**config.mk**
```make
export PLATFORM = ihp-sg13g2
export DESIGN_NAME = rr_reg_arbiter
export DESIGN_NICKNAME = d
export VERILOG_FILES = /design/src/rtl/rr_reg_arbiter.sv
export SDC_FILE = /design/constraint.sdc
export NUM_CORES = 1
export LEC_CHECK = 0
export ABC_CLOCK_PERIOD_IN_PS = 1700
export BUFFER_PORTS_ARGS = -buffer_cell sg13g2_buf_2
export CORE_MARGIN = 18
export CORE_UTILIZATION = 52
export CTS_CLUSTER_DIAMETER = 30
export DETAILED_ROUTE_END_ITERATION = 7
export PLACE_DENSITY = 0.85
export SYNTH_ARGS = -nofsm -noshare
export SYNTH_HDL_FRONTEND = slang
export SYNTH_SLANG_ARGS = --single-unit
```
**constraint.sdc**
```tcl
create_clock -name clk -period 1.7 [get_ports clk]
set_clock_uncertainty 0.2 [all_clocks]
set_input_delay 0.085 -clock clk [delete_from_list [all_inputs] [get_ports clk]]
set_output_delay 0.085 -clock clk [all_outputs]
set_load 0.02 [all_outputs]
```
**src/rtl/rr_reg_arbiter.sv**
```systemverilog
// Round-robin access controller for one shared WIDTH-bit register among N_REQ requesters.
// Latency: grant one edge after a request in IDLE; the owner's write is visible one edge after that.
// Backpressure: non-owner requests wait until release; the owner is forced off after MAX_HOLD writes.
module rr_reg_arbiter #(
  parameter int N_REQ    = 4,
  parameter int WIDTH    = 8,
  parameter int MAX_HOLD = 4,
  localparam int OW      = (N_REQ > 1) ? $clog2(N_REQ) : 1
) (
  input  logic                     clk,
  input  logic                     rst,
  input  logic [N_REQ-1:0]         req,
  input  logic [N_REQ*WIDTH-1:0]   wr_data,
  output logic [N_REQ-1:0]         gnt,
  output logic [WIDTH-1:0]         q,
  output logic                     q_valid,
  output logic [OW-1:0]            owner
);

  localparam int HW = $clog2(MAX_HOLD) + 1;

  typedef enum logic {IDLE, GRANT} state_t;

  state_t             state_q, state_d;
  logic [N_REQ-1:0]   gnt_q, gnt_d;
  logic [WIDTH-1:0]   data_q, data_d;
  logic               valid_q, valid_d;
  logic [OW-1:0]      owner_q, owner_d;
  logic [OW-1:0]      ptr_q, ptr_d;
  logic [HW-1:0]      hold_q, hold_d;

  logic               do_write;
  logic               forced;
  logic [N_REQ-1:0]   cand;
  logic [OW:0]        win;

  // First set bit of cand scanning from start upward with wrap; MSB of result flags "found".
  function automatic logic [OW:0] pick(input logic [N_REQ-1:0] c, input logic [OW-1:0] start);
    logic [OW:0] res;
    int          idx;
    res = '0;
    // Scan from the far end so the candidate closest to start is written last and wins.
    for (int k = N_REQ - 1; k >= 0; k--) begin
      idx = (int'(start) + k) % N_REQ;
      if (c[idx]) res = {1'b1, OW'(idx)};
    end
    return res;
  endfunction

  function automatic logic [N_REQ-1:0] onehot(input logic [OW-1:0] i);
    logic [N_REQ-1:0] v;
    v = '0;
    v[i] = 1'b1;
    return v;
  endfunction

  // Next-state: arbitration in IDLE, owner writes and release/re-arbitration in GRANT.
  always_comb begin
    state_d  = state_q;
    gnt_d    = gnt_q;
    data_d   = data_q;
    valid_d  = 1'b0;
    owner_d  = owner_q;
    ptr_d    = ptr_q;
    hold_d   = hold_q;
    do_write = 1'b0;
    forced   = 1'b0;
    cand     = req;
    win      = '0;
    case (state_q)
      IDLE: begin
        win = pick(req, ptr_q);
        if (win[OW]) begin
          gnt_d   = onehot(win[OW-1:0]);
          owner_d = win[OW-1:0];
          hold_d  = '0;
          state_d = GRANT;
        end else begin
          gnt_d = '0;
        end
      end
      GRANT: begin
        do_write = req[owner_q];
        if (do_write) begin
          data_d  = wr_data[owner_q*WIDTH +: WIDTH];
          valid_d = 1'b1;
          hold_d  = hold_q + 1'b1;
          forced  = (hold_q == HW'(MAX_HOLD - 1));
        end
        if (!do_write || forced) begin
          ptr_d = OW'((int'(owner_q) + 1) % N_REQ);
          // A forced release hands over to someone else when possible; a lone owner keeps going.
          if (forced) begin
            cand[owner_q] = 1'b0;
            if (cand == '0) cand = req;
          end
          win = pick(cand, ptr_d);
          if (win[OW]) begin
            gnt_d   = onehot(win[OW-1:0]);
            owner_d = win[OW-1:0];
            hold_d  = '0;
          end else begin
            gnt_d   = '0;
            hold_d  = '0;
            state_d = IDLE;
          end
        end
      end
      default: begin
        state_d = IDLE;
        gnt_d   = '0;
      end
    endcase
  end

  // State and output registers with synchronous reset that discards any in-flight write.
  always_ff @(posedge clk) begin
    if (rst) begin
      state_q <= IDLE;
      gnt_q   <= '0;
      data_q  <= '0;
      valid_q <= 1'b0;
      owner_q <= '0;
      ptr_q   <= '0;
      hold_q  <= '0;
    end else begin
      state_q <= state_d;
      gnt_q   <= gnt_d;
      data_q  <= data_d;
      valid_q <= valid_d;
      owner_q <= owner_d;
      ptr_q   <= ptr_d;
      hold_q  <= hold_d;
    end
  end

  assign gnt     = gnt_q;
  assign q       = data_q;
  assign q_valid = valid_q;
  assign owner   = owner_q;

endmodule

```
After elaboration in Yosys (flattened, before gate mapping)
Index checks and enable logic that the tools add are counted.
Storage, ports and cells
  word-level logic and storage cells: 125
  input bits: 38
  flip-flop bits (word level): 21
  output and inout bits: 15
Cells by class
  equal/unequal tests: 5
  muxes and demuxes: 64
  add/sub/neg operators: 8
  bitwise logic cells: 9
  shift-type cells: 1
  $lt $le $gt $ge: 14
  reductions and logical operators: 17
Operators by type and width (number)
  $mux W3: 14
  $shiftx A32 B6 Y8: 1
  $mux W4: 7
  $lt A3 B4 Y1 const B: 6
  $mux W1: 24
  $bmux W1 S2: 9
  $lt A2 B3 Y1 const B: 5
  $reduce_or A2 Y1: 7
  $add A2 B2 Y2 const B: 4
  $pmux W4 S2: 1
  $add A2 B1 Y2 const B: 3
  $and A1 B1 Y1 const A: 6
  $demux W1 S2: 3
  $ge A2 B1 Y1 const B: 3
  $mux W2: 3
  $pmux W3 S2: 1
  $reduce_and A2 Y1: 3
  $and A4 B4 Y4: 1
  $logic_not A4 Y1: 1
  $ne A2 B1 Y1 const B: 2
  $not A4 Y4: 1
  $pmux W2 S2: 1
  $add A3 B1 Y3 const B: 1
  $eq A3 B2 Y1 const B: 1
  8 further kinds: 10

Longest topological paths before layout
Gate-level depths: netlist of run 1.
  depth in word-level cells: 27
  depth in mapped cells: 7
  mapped depth without buffers: 6

Worst setup path after synthesis of run 1
Ideal clock, no wire load.
  kind: register to register
  start point: register owner_q[0] (netlist: owner[0])
  end point: register gnt_q[2] (netlist: gnt[2])
  period minus slack after synthesis: 1.464 ns
  setup slack: 0.236 ns
  cell stages (with the launch flop): 8
  arrival time: 1.126 ns
  path buffers: 1
  data required time: 1.362 ns
  setup time: 0.138 ns
  path through: dfrbpq_1 buf_16 mux2_1 a221oi_1 a21o_1 a22oi_1 nand2b_1 a221oi_1
On the way
  word-level cells in the longest chain between the ends: 27
  elaborated cells on any way between the ends: 48
  classes of those cells: 4 x add/sub; 4 x order compare; 1 x eq/ne; 32 x mux; 2 x bitwise; 5 x reduce/logical
Ends and longest elaborated chain
  start, declared: RTL line 28  | logic [OW-1:0] owner_q, owner_d;
  start signal, assigned: RTL line 131  | owner_q <= owner_d;
  $lt A2 B3 Y1 (not written as such) or $ge A2 B1 Y1 (tied branches): RTL line 94  | cand[owner_q] = 1'b0;
  $logic_and A1 B1 Y1 (not written as such): RTL line 94
  $mux W1 (not written as such): RTL line 94
  $demux W1 S2: RTL line 94
  $not A4 Y4 (no line)
  $and A4 B4 Y4 (no line)
  $logic_not A4 Y1: RTL line 95  | if (cand == '0) cand = req;
  $mux W4: RTL line 95
  [... 11 more ...]
  $mux W3: RTL line 70  | case (state_q)
  $lt A2 B3 Y1 (not written as such) or $ge A2 B1 Y1 (tied branches): RTL line 53  | v[i] = 1'b1;
  $logic_and A1 B1 Y1 (not written as such): RTL line 53
  $mux W1 (not written as such): RTL line 53
  $demux W1 S2: RTL line 53
  $mux W4: RTL line 98  | if (win[OW]) begin
  $mux W4: RTL line 90  | if (!do_write || forced) begin
  $pmux W4 S2: RTL line 70
  end signal, assigned: RTL line 128  | gnt_q <= gnt_d;
  end, declared: RTL line 25  | logic [N_REQ-1:0] gnt_q, gnt_d;
Several ways; a longest one is shown, not always the timed one. The select of a mux whose other input is x is not followed.
A chain may end at the register's enable or synchronous reset.

Worst setup path after layout of run 1
  start point: input port req[2]
  end point: register owner_q[1] (netlist: owner[1])
On the way
  word-level cells in the longest chain between the ends: 19
  elaborated cells on any way between the ends: 53
  classes of those cells: 3 x eq/ne; 45 x mux; 1 x bitwise; 4 x reduce/logical
Ends and longest elaborated chain
  start, declared: RTL line 12  | input logic [N_REQ-1:0] req,
  $bmux W1 S2: RTL line 83  | do_write = req[owner_q];
  $mux W1 (not written as such): RTL line 83
  $mux W1: RTL line 84  | if (do_write) begin
  $mux W1: RTL line 70
  $mux W4: RTL line 93  | if (forced) begin
  $mux W4: RTL line 90
  $mux W4: RTL line 70
  $bmux W1 S2: RTL line 45  | if (c[idx]) res = {1'b1, OW'(idx)};
  $mux W1 (not written as such) (2 in series): RTL line 45
  $mux W3 (4 in series): RTL line 45
  $mux W3: RTL line 90
  $mux W3: RTL line 70
  $mux W2: RTL line 98
  $mux W2: RTL line 90
  $pmux W2 S2: RTL line 70
Several ways; a longest one is shown, not always the timed one. The select of a mux whose other input is x is not followed.

==> impl_results.rst, run 1 <==
.. list-table::
   :header-rows: 1

   * - Metric
     - Value
   * - Placeable core area
     - 4700 µm²
   * - Initial core utilization
     - 53.7%
   * - Type of the worst setup path
     - input port to flop
   * - Status
     - complete, no violations
   * - Compound-cell area share of the yosys netlist
     - 15.1%
   * - Warnings, synthesis
     - 1
   * - Gr usage total
     - 6.90%
   * - CTS max path bufs
     - 2
   * - Die Y
     - 106 µm
   * - Final routed wire length divided by cell count
     - 22.3 µm
   * - Mapped Cells
     - 155
   * - Logic depth of the worst register-to-register path
     - 7
   * - Sort of element at the end of the critical path
     - flop
   * - Number of cells on the worst hold path
     - 4
   * - Overall overflow remaining after global route
     - 0
   * - Drt via density
     - 5.52
   * - Worst hold margin
     - 18.3 ps
   * - Slew Limit Fails
     - 0
   * - End point of the most critical hold path
     - hold_q[2]
   * - Number of levels in the clock H-tree
     - 2
   * - Signal arrival time at the worst endpoint
     - 1370 ps
   * - Most instantiated library cell after synthesis
     - sg13g2_nand2_1
   * - Largest cells by area after synthesis
     - sg13g2_dfrbpq_1 (41%), sg13g2_mux4_1 (14%), sg13g2_nand2_1 (7.2%), sg13g2_a21oi_1 (6.8%), sg13g2_nor3_1 (4.0%)
   * - Power, Total
     - 1.27 mW
   * - Fin crit period
     - 1500 ps
   * - Reg-to-reg slack, setup
     - 200 ps
   * - Headroom to the max-slew limit
     - 90.2%
   * - Nature of the critical path startpoint
     - input port
   * - Synthesized cell area
     - 2530 µm²
   * - Leak Pwr
     - 105 nW
   * - Post-synthesis xor/xnor area fraction
     - 0.575%
   * - Number of max-fanout violations in the final report
     - 0
   * - Clock Latency Late Sink
     - 200 ps
   * - Max Fanout on Critical Path
     - 7
   * - Distinct cells, synth
     - 26
   * - Setup repair after global routing missed its margin
     - false
   * - # rows
     - 18
   * - Antenna cell count
     - 0
   * - Number of antenna violations at the first check in global routing
     - 0
   * - ANT nets after route
     - 0
   * - Pin count of the biggest net entering global routing
     - 9
   * - Ranking of synthesized cells by instance count
     - sg13g2_nand2_1 (25), sg13g2_dfrbpq_1 (21), sg13g2_a21oi_1 (19), sg13g2_nor2_1 (11), sg13g2_nor3_1 (11)
   * - Num CTS Buffers
     - 5
   * - Count of buffers added by post-CTS timing repair for setup
     - 0
   * - Number of iterations in the first detailed-routing pass
     - 4
   * - Final setup fails
     - 0
   * - Fraction of the yosys area taken by sequential cells
     - 40.7%
   * - Signed area change from the synthesized netlist to the final layout
     - 27.8%
   * - Share of post-route cells with drive strength above 1
     - 23.6%
   * - Number of non-filler instances in the completed layout
     - 242
   * - Power per unit of standard cell area
     - 394 nW/µm²
   * - Maximum operating frequency
     - 666 MHz
   * - Length of routed Metal3 wiring
     - 2200 µm
   * - Global-route wire length before repair
     - 8420 µm
   * - CTS tree
     - done
   * - Period Utilization, post-route
     - 88.3%
   * - Critical Path RT
     - 1570 ps
   * - Multiplexer area fraction after synthesis
     - 14.3%
   * - Clock-pin slew on the worst setup and hold paths
     - 70 ps
   * - Die outline width
     - 106 µm
   * - Number of flip-flops and latches in the synthesized netlist
     - 21
   * - Number of global-route vias before repair
     - 1373
   * - Wire length on Metal2
     - 3140 µm
   * - Number of vias in the routed layout
     - 1336
   * - Number of gates resized after cts
     - 0
   * - Flip-flop cell with the highest count after synthesis
     - sg13g2_dfrbpq_1
   * - Highest ir drop seen on vdd
     - 2.34 mV
   * - Number of max-capacitance violations reported
     - 0
   * - Post-synth top area share
     - 40.7%
   * - Detailed router's first-iteration violation count
     - 104
   * - RR Startpoint
     - owner[0]
   * - Simple-gate share of the synthesized area
     - 23.2%
   * - Average cell area after synthesis
     - 16.3 µm²
   * - Floorplan die area
     - 11200 µm²
   * - Clk sinks
     - 21
   * - Final HPWL DP
     - 4440 µm
   * - Number of endpoints with negative hold slack in the final report
     - 0
   * - Weighted congestion at the end of routability-driven global placement
     - 0.490
   * - Drt total wl
     - 5390 µm
   * - Routed length on Metal4
     - 54 µm
   * - Sum Neg Setup Slack
     - 0 ps
   * - Hold-fix buffers, CTS
     - 2
   * - Number of primary I/O pins
     - 53
   * - Dominant combinational cell family by area after synthesis
     - simple AND/OR/NAND/NOR gates
   * - Cell count after placement
     - 232
   * - Remaining design rule violation count
     - 0
   * - Taps Inserted
     - 0
   * - Number of nets in the layout
     - 279
   * - Clock tree root driver cell
     - sg13g2_buf_2
   * - Biggest area consumer among synthesized cells
     - sg13g2_dfrbpq_1
   * - Type of the most critical hold path
     - input port to flop
   * - Number of buffers added on ports
     - 52
   * - Critical R2R Capture
     - owner[0]
   * - Actual slew at the worst max-slew pin
     - 246 ps
   * - Startpoint of the lowest-slack hold path
     - req[3]
   * - Layout Utilization
     - 68.6%
layout make-up:
cell class	instances	area, µm²
clock inverter	3	16.3
inverter	8	43.5
fill	258	1480
multi-input combinational	117	1340
clock buffer	5	45.4
tie	21	152
sequential	21	1030
timing repair buffer	67	599
sequential cells by signal (all words and copies together), names as in the netlist:
register	count
q	8
gnt	4
ptr_q	2
state_q	1
hold_q	3
owner	2
q_valid	1
kinds of logic (layout without fill, tap and decap cells):
kind of cell / count (synthesis) / count (layout)
other cells: 1 / 21
xor+xnor: 1 / 1
simple gates: 70 / 70
compound gates: 36 / 36
buf+inv: 16 / 83
flops: 21 / 21
mux: 10 / 10
power breakdown:
part           switching [mW]  internal, mW  total [mW]
registers              0.0250         0.727       0.752
clock network           0.114        0.0642       0.179
logic                   0.170         0.173       0.342
total                   0.309         0.964        1.27
worst max-delay path, stage by stage:
cell and delay, ps:
sg13g2_dlygate4sd3_1 360, sg13g2_buf_2 110, sg13g2_mux4_1 230, sg13g2_and2_1 150
sg13g2_nand2_1 100, sg13g2_nand2b_1 130, sg13g2_and2_1 110, sg13g2_nor3_1 100
worst max-delay path by stage:
stage,from,cells after the start,endpoint,slack (ps)
2_1_floorplan,owner[0],7,gnt[2],240
3_3_place_gp,hold_q[0],6,gnt[2],240
3_5_place_dp,owner[0],6,owner[0],240
4_1_cts,owner[0],6,owner[0],210
5_1_grt,owner[0],7,owner[0],60
6_report,req[2],8,owner[1],200
layout by cell type (no fill, tap or decap), types with 4 or more instances in the layout:
cell type	Yosys	routed
sg13g2_o21ai_1	4	4
sg13g2_nand2b_1	6	6
sg13g2_nor3_1	11	11
sg13g2_a21o_1	5	5
sg13g2_and2_1	6	6
sg13g2_nand2_1	25	25
sg13g2_a221oi_1	6	6
sg13g2_tiehi	1	21
sg13g2_buf_1	3	13
sg13g2_dfrbpq_1	21	21
sg13g2_mux4_1	9	9
sg13g2_nor2_1	11	11
sg13g2_a21oi_1	19	19
sg13g2_inv_1	8	11
sg13g2_buf_2	4	57
metrics by stage:
stage | setup slack (ps) | instance area [µm²]
2_1_floorplan | 236 | 2670
3_3_place_gp | 244 | 3130
3_5_place_dp | 239 | 3130
4_1_cts | 207 | 3230
5_1_grt | 64.1 | 3230
6_report | 198 | 3230
metal layers:
layer	track usage (%)	up-vias	share of wire, %
Metal1	-	729	-
Metal2	19.1	592	58
Metal3	9.74	15	41
Metal5	0	-	0
Metal4	0	0	1.0
Note: power is estimated with default switching activity, not from simulation.
==> inputs of run 2 (changes only) <==
ABC_AREA = 1   (was not set)
CAP_MARGIN = 20   (was not set)
CORE_UTILIZATION = 53   (was 52)
==> run 2 against run 1 <==
The run now ends with negative setup slack unresolved. Cell count rose by 37%. Worst setup slack worse by 210 ps. Register-to-register slack lost 210 ps. Critical endpoint is now gnt[2]. Largest cell class unchanged.
==> impl_results.rst, run 2 <==
.. list-table::
   :header-rows: 1

   * - Metric
     - Value
   * - Status
     - finished, violations left (was complete, no violations)
   * - Failing checks
     - negative setup slack
   * - Die Y
     - 108 µm (was 106 µm)
   * - Overall overflow remaining after global route
     - 0 (unchanged)
   * - Actual slew at the worst max-slew pin
     - 209 ps (was 246 ps)
   * - Type of the most critical hold path
     - input port to flop (unchanged)
   * - Multiplexer area fraction after synthesis
     - 1.31% (was 14.3%)
   * - Layout Utilization
     - 78.5% (was 68.6%)
   * - Critical Path RT
     - 1570 ps (about the same)
   * - Number of max-fanout violations in the final report
     - 0 (unchanged)
   * - Nature of the critical path startpoint
     - flop (was input port)
   * - Cell count after placement
     - 297 (was 232)
   * - Most frequent cells in the layout
     - sg13g2_buf_2 (55), sg13g2_nor2_1 (29), sg13g2_a21oi_1 (28) (was sg13g2_buf_2 (57), sg13g2_nand2_1 (25), sg13g2_dfrbpq_1 (21), sg13g2_tiehi (21), sg13g2_a21oi_1 (19))
   * - Number of primary I/O pins
     - 53 (unchanged)
   * - Num CTS Buffers
     - 5 (unchanged)
   * - Clock Latency Late Sink
     - 190 ps (was 200 ps)
   * - Pre-CTS worst setup slack
     - 42.2 ps (was 239 ps)
   * - Leading cell type in the layout, fill and taps excluded
     - sg13g2_buf_2 (unchanged)
   * - Post-synthesis xor/xnor area fraction
     - 0.524% (was 0.575%)
   * - Number of max-capacitance violations reported
     - 0 (unchanged)
   * - Most instantiated library cell after synthesis
     - sg13g2_nor2_1 (was sg13g2_nand2_1)
   * - Number of flip-flops and latches in the synthesized netlist
     - 21 (unchanged)
   * - Final HPWL DP
     - 5070 µm (was 4440 µm)
   * - Fraction of the yosys area taken by sequential cells
     - 37.2% (was 40.7%)
   * - Synthesized cell area
     - 2770 µm² (was 2530 µm²)
   * - Number of global-route vias before repair
     - 1872 (was 1373)
   * - Final routed wire length divided by cell count
     - 24.2 µm (was 22.3 µm)
   * - Power per unit of standard cell area
     - 643 nW/µm² (was 394 nW/µm²)
   * - Number of iterations in the first detailed-routing pass
     - 4 (unchanged)
   * - Highest ir drop seen on vdd
     - 8.26 mV (was 2.34 mV)
   * - Setup repair after global routing missed its margin
     - true (was false)
   * - Fin crit period
     - 1710 ps (was 1500 ps)
   * - Number of buffers added on ports
     - 52 (unchanged)
   * - Clk sinks
     - 21 (unchanged)
   * - Period Utilization, post-route
     - 101% (was 88.3%)
   * - Leak Pwr
     - 96.1 nW (was 105 nW)
   * - Final setup fails
     - 2 (was 0)
   * - Weighted congestion at the end of routability-driven global placement
     - 0.475 (was 0.490)
   * - Detailed router's first-iteration violation count
     - 234 (was 104)
   * - Dominant combinational cell family by area after synthesis
     - simple AND/OR/NAND/NOR gates (unchanged)
   * - Global-route wire length before repair
     - 11800 µm (was 8420 µm)
   * - Max Fanout on Critical Path
     - 8 (was 7)
   * - Taps Inserted
     - 0 (unchanged)
   * - Die outline width
     - 108 µm (was 106 µm)
   * - Headroom to the max-slew limit
     - 91.7% (was 90.2%)
   * - Average cell area after synthesis
     - 12.8 µm² (was 16.3 µm²)
   * - Clock tree root driver cell
     - sg13g2_buf_4 (was sg13g2_buf_2)
   * - Flip-flop count of the largest register after layout
     - 8 (unchanged)
   * - Warnings, synthesis
     - 1 (unchanged)
   * - Flip-flop cell with the highest count after synthesis
     - sg13g2_dfrbpq_1 (unchanged)
   * - Compound-cell area share of the yosys netlist
     - 22.1% (was 15.1%)
   * - Gr usage total
     - 8.95% (was 6.90%)
   * - Initial core utilization
     - 56.5% (was 53.7%)
   * - Worst hold margin
     - 7.23 ps (was 18.3 ps)
   * - Drt total wl
     - 8020 µm (was 5390 µm)
   * - Signal arrival time at the worst endpoint
     - 1590 ps (was 1370 ps)
   * - Number of levels in the clock H-tree
     - 2 (unchanged)
   * - Mapped Cells
     - 217 (was 155)
   * - Number of non-filler instances in the completed layout
     - 331 (was 242)
   * - # rows
     - 18 (unchanged)
   * - CTS max path bufs
     - 2 (unchanged)
   * - Number of nets in the layout
     - 368 (was 279)
   * - Pin count of the biggest net entering global routing
     - 9 (unchanged)
   * - Maximum operating frequency
     - 584 MHz (was 666 MHz)
   * - Power, Total
     - 2.47 mW (was 1.27 mW)
   * - Drt via density
     - 5.87 (was 5.52)
   * - Distinct cells, synth
     - 26 (unchanged)
   * - Placeable core area
     - 4900 µm² (was 4700 µm²)
   * - Ranking of synthesized cells by instance count
     - sg13g2_nor2_1 (30), sg13g2_a21oi_1 (29), sg13g2_nand2_1 (29), sg13g2_inv_1 (22), sg13g2_dfrbpq_1 (21) (was sg13g2_nand2_1 (25), sg13g2_dfrbpq_1 (21), sg13g2_a21oi_1 (19), sg13g2_nor2_1 (11), sg13g2_nor3_1 (11))
   * - Share of post-route cells with drive strength above 1
     - 27.2% (was 23.6%)
   * - Layout fillers
     - 206 (was 258)
   * - ANT nets after route
     - 0 (unchanged)
   * - Slew Limit Fails
     - 0 (unchanged)
   * - Type of the worst setup path
     - flop to flop (was input port to flop)
   * - Post-synth top area share
     - 37.2% (was 40.7%)
   * - Number of endpoints with negative hold slack in the final report
     - 0 (unchanged)
   * - Simple-gate share of the synthesized area
     - 29.4% (was 23.2%)
   * - Antenna cell count
     - 0 (unchanged)
   * - Remaining design rule violation count
     - 0 (unchanged)
   * - Setup ws final
     - -11.5 ps (was 198 ps)
   * - Sort of element at the end of the critical path
     - flop (unchanged)
   * - Largest cells by area after synthesis
     - sg13g2_dfrbpq_1 (37%), sg13g2_a21oi_1 (9.5%), sg13g2_nor2_1 (7.9%), sg13g2_nand2_1 (7.6%), sg13g2_a22oi_1 (6.7%) (was sg13g2_dfrbpq_1 (41%), sg13g2_mux4_1 (14%), sg13g2_nand2_1 (7.2%), sg13g2_a21oi_1 (6.8%), sg13g2_nor3_1 (4.0%))
   * - Number of vias in the routed layout
     - 1943 (was 1336)
   * - Clock-pin slew on the worst setup and hold paths
     - 50 ps (was 70 ps)
   * - Floorplan die area
     - 11700 µm² (was 11200 µm²)
   * - CTS tree
     - done (unchanged)
   * - Biggest area consumer among synthesized cells
     - sg13g2_dfrbpq_1 (unchanged)
   * - Signed area change from the synthesized netlist to the final layout
     - 38.9% (was 27.8%)
   * - Number of antenna violations at the first check in global routing
     - 0 (unchanged)
run 2: worst max-delay path: stages (launching register included):
cell	delay, ps
sg13g2_dfrbpq_2	270
sg13g2_inv_8	50
sg13g2_nand2_2	40
sg13g2_nand3_1	150
sg13g2_nand3_1	100
sg13g2_buf_2	110
sg13g2_nor2_2	40
sg13g2_nor2b_2	80
sg13g2_o21ai_1	110
sg13g2_nand2_2	50
sg13g2_nand3_1	90
sg13g2_and2_2	130
sg13g2_nand2b_1	90
sg13g2_a21oi_2	70
run 2: final timing paths:
kind	endpoint	cells after the start	slack, ps	startpoint
setup / recovery	gnt[2]	13	-10	owner[0]
hold / removal	q[2]	5	7	wr_data[10]
setup reg to reg	gnt[2]	13	-10	owner[0]
hold reg to reg	hold_q[2]	1	80	hold_q[2]
run 2: repair_timing:
action | CTS | global route
setup buffers | 0 | 10
hold endpoints to repair | 12 | 0
setup endpoints to repair | 0 | 10
hold buffers | 16 | 0
resized for setup | 0 | 11
run 2: layout make-up:
| cell class | count | area (µm²) | share of cell area, % |
|---|---|---|---|
| clock buffers | 5 | 72.6 | 1.89 |
| inverters | 27 | 171 | 4.43 |
| flip-flops and latches | 21 | 1030 | 26.9 |
| clock inverters | 3 | 16.3 | 0.425 |
| repair buffers | 90 | 905 | 23.5 |
| tie cells | 21 | 152 | 3.96 |
| multi-input cells | 164 | 1500 | 38.9 |
run 2: layer usage:
layer / routed length [µm] / GRT usage [%] / share of wire, % / up-vias
Metal2: 4140 / 24.6 / 52 / 847
Metal1: - / - / - / 948
Metal3: 2660 / 11.3 / 33 / 144
Metal5: 15 / 0 / 0.19 / -
Metal4: 1200 / 2.01 / 15 / 4
run 2: report_power, final:
part | switching (mW) | internal (mW) | total (mW)
combinational | 0.763 | 0.509 | 1.27
clock | 0.123 | 0.114 | 0.237
sequential | 0.0894 | 0.873 | 0.962
run 2: through the flow:
step | setup TNS, ps | instance area, µm²
2_1_floorplan | 0 | 2910
3_3_place_gp | 0 | 3390
3_5_place_dp | 0 | 3390
4_1_cts | 0 | 3740
5_1_grt | -652 | 3850
6_report | -17.1 | 3850
run 2: cells by family after synthesis:
group,count (synthesis)
buf+inv,31
mux,2
xor+xnor,1
compound gates,63
other cells,1
flops,21
simple gates,98
==> inputs of run 3 (changes only) <==
BUFFER_PORTS_ARGS = not set   (was -buffer_cell sg13g2_buf_2)
CELL_PAD_IN_SITES_DETAIL_PLACEMENT = 1   (was not set)
CELL_PAD_IN_SITES_GLOBAL_PLACEMENT = 1   (was not set)
CORE_UTILIZATION = 46   (was 53)
DONT_BUFFER_PORTS = 1   (was not set)
PLACE_DENSITY = 0.83   (was 0.85)
==> run 3 against run 2 <==
The flow still finishes with violations (negative setup slack). Fmax down 3.5%. Total power is 6.4% higher. Cell area decreased by 4.3%. Global-route usage grew 1.6 points. Wire length up 28%. Count of clock-buffer cells in the layout unchanged. Die area grew 10%. First-iteration DRC count fell by 23%. Clock power grew 5%. Register-to-register slack lost 60 ps. Sequential power rose by 7%. Via count rose by 0.15%. Critical path type unchanged.
==> impl_results.rst, run 3 (same netlist as run 2, synthesis figures left out) <==
.. list-table::
   :header-rows: 1

   * - Metric
     - Value
   * - Cell count after placement
     - 248 (was 297)
   * - Setup repair after global routing missed its margin
     - true (unchanged)
   * - Sum Neg Setup Slack
     - -209 ps (was -17.1 ps)
   * - Number of max-fanout violations in the final report
     - 0 (unchanged)
   * - Overall overflow remaining after global route
     - 0 (unchanged)
   * - Logic depth of the worst register-to-register path
     - 13 (unchanged)
   * - CP Buf/Inv Count
     - 1 (was 2)
   * - Highest routed metal layer
     - Metal5 (unchanged)
   * - Floorplan die area
     - 12900 µm² (was 11700 µm²)
   * - Power per unit of standard cell area
     - 715 nW/µm² (was 643 nW/µm²)
   * - Fin crit period
     - 1770 ps (was 1710 ps)
   * - Final HPWL DP
     - 5320 µm (was 5070 µm)
   * - Drt via density
     - 6.60 (was 5.87)
   * - Slew Limit Fails
     - 0 (unchanged)
   * - Taps Inserted
     - 0 (unchanged)
   * - Layout fillers
     - 427 (was 206)
   * - CTS tree
     - done (unchanged)
   * - Type of the most critical hold path
     - input port to flop (unchanged)
   * - Clock-pin slew on the worst setup and hold paths
     - 50 ps (about the same)
   * - ANT nets after route
     - 0 (unchanged)
   * - Critical Path RT
     - 1570 ps (about the same)
   * - Ordered list of cells on the worst path
     - buf_1, nand2_2, nand2_2, nand3_1, nand2_2, nor2_2, nor2b_2, o21ai_1, nand2_2, nand3_1, and2_2, nand2b_1, a21oi_2 (was inv_8, nand2_2, nand3_1, nand3_1, buf_2, nor2_2, nor2b_2, o21ai_1, nand2_2, nand3_1, and2_2, nand2b_1, a21oi_2)
   * - Number of levels in the clock H-tree
     - 2 (unchanged)
   * - Number of max-capacitance violations reported
     - 0 (unchanged)
   * - Highest ir drop seen on vdd
     - 9.60 mV (was 8.26 mV)
   * - Library cell contributing the largest single delay on the critical path
     - sg13g2_dfrbpq_2 (unchanged)
   * - Headroom to the max-slew limit
     - 92.0% (was 91.7%)
   * - Gr usage total
     - 10.6% (was 8.95%)
   * - Pin count of the biggest net entering global routing
     - 12 (was 9)
   * - Nature of the critical path startpoint
     - flop (unchanged)
   * - Flip-flop count of the largest register after layout
     - 8 (unchanged)
   * - Placed Area
     - 2940 µm² (was 3390 µm²)
   * - Number of primary I/O pins
     - 53 (unchanged)
   * - Leading cell type in the layout, fill and taps excluded
     - sg13g2_dlygate4sd3_1 (was sg13g2_buf_2)
   * - Share of post-route cells with drive strength above 1
     - 16.3% (was 27.2%)
   * - Clock Latency Late Sink
     - 190 ps (about the same)
   * - Number of global-route vias before repair
     - 1849 (was 1872)
   * - Power, Total
     - 2.63 mW (was 2.47 mW)
   * - Final routed wire length divided by cell count
     - 34.8 µm (was 24.2 µm)
   * - Num CTS Buffers
     - 5 (unchanged)
   * - Max Fanout on Critical Path
     - 7 (was 8)
   * - Worst hold margin
     - 31.8 ps (was 7.23 ps)
   * - Number of endpoints with negative hold slack in the final report
     - 0 (unchanged)
   * - Die outline width
     - 114 µm (was 108 µm)
   * - Number of vias in the routed layout
     - 1946 (was 1943)
   * - Most frequent cells in the layout
     - sg13g2_dlygate4sd3_1 (32), sg13g2_nor2_1 (29), sg13g2_a21oi_1 (29) (was sg13g2_buf_2 (55), sg13g2_nor2_1 (29), sg13g2_a21oi_1 (28))
   * - Signal arrival time at the worst endpoint
     - 1640 ps (was 1590 ps)
   * - Failing checks
     - negative setup slack (unchanged)
   * - Clk sinks
     - 21 (unchanged)
   * - Status
     - finished, violations left (unchanged)
   * - Number of cells on the worst hold path
     - 4 (was 5)
   * - Remaining design rule violation count
     - 0 (unchanged)
   * - Routed length on Metal4
     - 1450 µm (was 1200 µm)
   * - Depth of the critical timing path with buffers and inverters included
     - 13 (unchanged)
   * - Number of iterations in the first detailed-routing pass
     - 4 (unchanged)
   * - # rows
     - 20 (was 18)
   * - Final instance area
     - 3680 µm² (was 3850 µm²)
   * - Leak Pwr
     - 122 nW (was 96.1 nW)
   * - Final setup fails
     - 5 (was 2)
   * - Wire length on Metal2
     - 5400 µm (was 4140 µm)
   * - Maximum operating frequency
     - 564 MHz (was 584 MHz)
   * - Period Utilization, post-route
     - 104% (was 101%)
   * - Number of non-filler instances in the completed layout
     - 295 (was 331)
   * - Capturing element of the worst setup path
     - gnt[2] (unchanged)
   * - Global-route wire length before repair
     - 14200 µm (was 11800 µm)
   * - Number of antenna violations at the first check in global routing
     - 0 (unchanged)
   * - Critical R2R Capture
     - gnt[2] (unchanged)
   * - CTS max path bufs
     - 2 (unchanged)
   * - Drt total wl
     - 10300 µm (was 8020 µm)
   * - Cell occurring most often along the worst timing path
     - sg13g2_nand2_2 (was sg13g2_nand3_1)
   * - RR Startpoint
     - owner[0] (unchanged)
   * - Number of buffers added on ports
     - 0 (was 52)
   * - Maximum cell stage delay along the critical path
     - 270 ps (about the same)
   * - Length of routed Metal3 wiring
     - 3410 µm (was 2660 µm)
   * - Weighted congestion at the end of routability-driven global placement
     - 0.469 (was 0.475)
   * - Pre-CTS worst setup slack
     - 15.9 ps (was 42.2 ps)
   * - Signed area change from the synthesized netlist to the final layout
     - 32.9% (was 38.9%)
   * - Actual slew at the worst max-slew pin
     - 201 ps (was 209 ps)
   * - Placeable core area
     - 5840 µm² (was 4900 µm²)
   * - Clock tree root driver cell
     - sg13g2_buf_4 (unchanged)
   * - Detailed router's first-iteration violation count
     - 181 (was 234)
   * - Initial core utilization
     - 47.4% (was 56.5%)
   * - Type of the worst setup path
     - flop to flop (unchanged)
   * - Die Y
     - 114 µm (was 108 µm)
   * - Kind of cell adding the most delay to the critical path
     - simple AND/OR/NAND/NOR gates (unchanged)
   * - Antenna cell count
     - 0 (unchanged)
   * - Number of nets in the layout
     - 332 (was 368)
   * - Beginning of the critical path
     - owner[0] (unchanged)
   * - Setup ws final
     - -72.7 ps (was -11.5 ps)
   * - Layout Utilization
     - 63.0% (was 78.5%)
   * - Sort of element at the end of the critical path
     - flop (unchanged)
   * - Reg-to-reg slack, setup
     - -70 ps (was -10 ps)
-- run 3: cell count changes in the layout (fill, tap and decap cells not counted) --
cell | previous run | this run
sg13g2_a21oi_1 | 28 | 29
sg13g2_a21oi_2 | 3 | 2
sg13g2_buf_1 | 18 | 16
sg13g2_buf_2 | 55 | 4
sg13g2_buf_8 | 0 | 1
sg13g2_dfrbpq_1 | 18 | 19
sg13g2_dfrbpq_2 | 3 | 2
sg13g2_dlygate4sd3_1 | 16 | 32
sg13g2_inv_1 | 25 | 23
sg13g2_inv_2 | 3 | 5
sg13g2_nand2_1 | 27 | 19
sg13g2_nand2_2 | 12 | 20
-- run 3: worst min path at each step --
stage / start / end / slack, ps
2_1_floorplan: hold_q[2] / hold_q[2] / 60
3_3_place_gp: rst / gnt[0] / -60
3_5_place_dp: rst / q[0] / -50
4_1_cts: req[3] / state_q / 30
5_1_grt: wr_data[17] / q[1] / 50
6_report: wr_data[17] / q[1] / 30
-- run 3: worst min-delay path: stages --
cell and delay (ps):
sg13g2_a22oi_1 90, sg13g2_a21oi_1 80, sg13g2_a21oi_1 70, sg13g2_nor2_2 60
-- run 3: layer usage --
| layer | track usage (%) | vias to the layer above |
|---|---|---|
| Metal5 | 0 | - |
| Metal4 | 1.32 | 2 |
| Metal3 | 12.5 | 129 |
| Metal2 | 31.1 | 942 |
| Metal1 | - | 873 |
-- run 3: repair_timing --
action | CTS | global route
pin swaps | 0 | 8
setup buffers | 0 | 6
endpoints found under the hold margin | 13 | 0
setup endpoints to repair | 1 | 14
hold buffers | 33 | 0
resized for setup | 1 | 22
-- run 3: area by class of cell --
class	count	area, µm²	area share, %
multi-input combinational	164	1520	41.3
sequential	21	1030	28.1
timing repair buffer	54	713	19.4
inverter	27	174	4.73
tie	21	152	4.14
clock buffer	5	72.6	1.97
clock inverter	3	16.3	0.444
-- run 3: report_power, final --
part	switching [mW]	internal, mW	total (mW)
Sequential	0.158	0.871	1.03
Combinational	0.816	0.537	1.35
Clock	0.134	0.114	0.249
Total	1.11	1.52	2.63
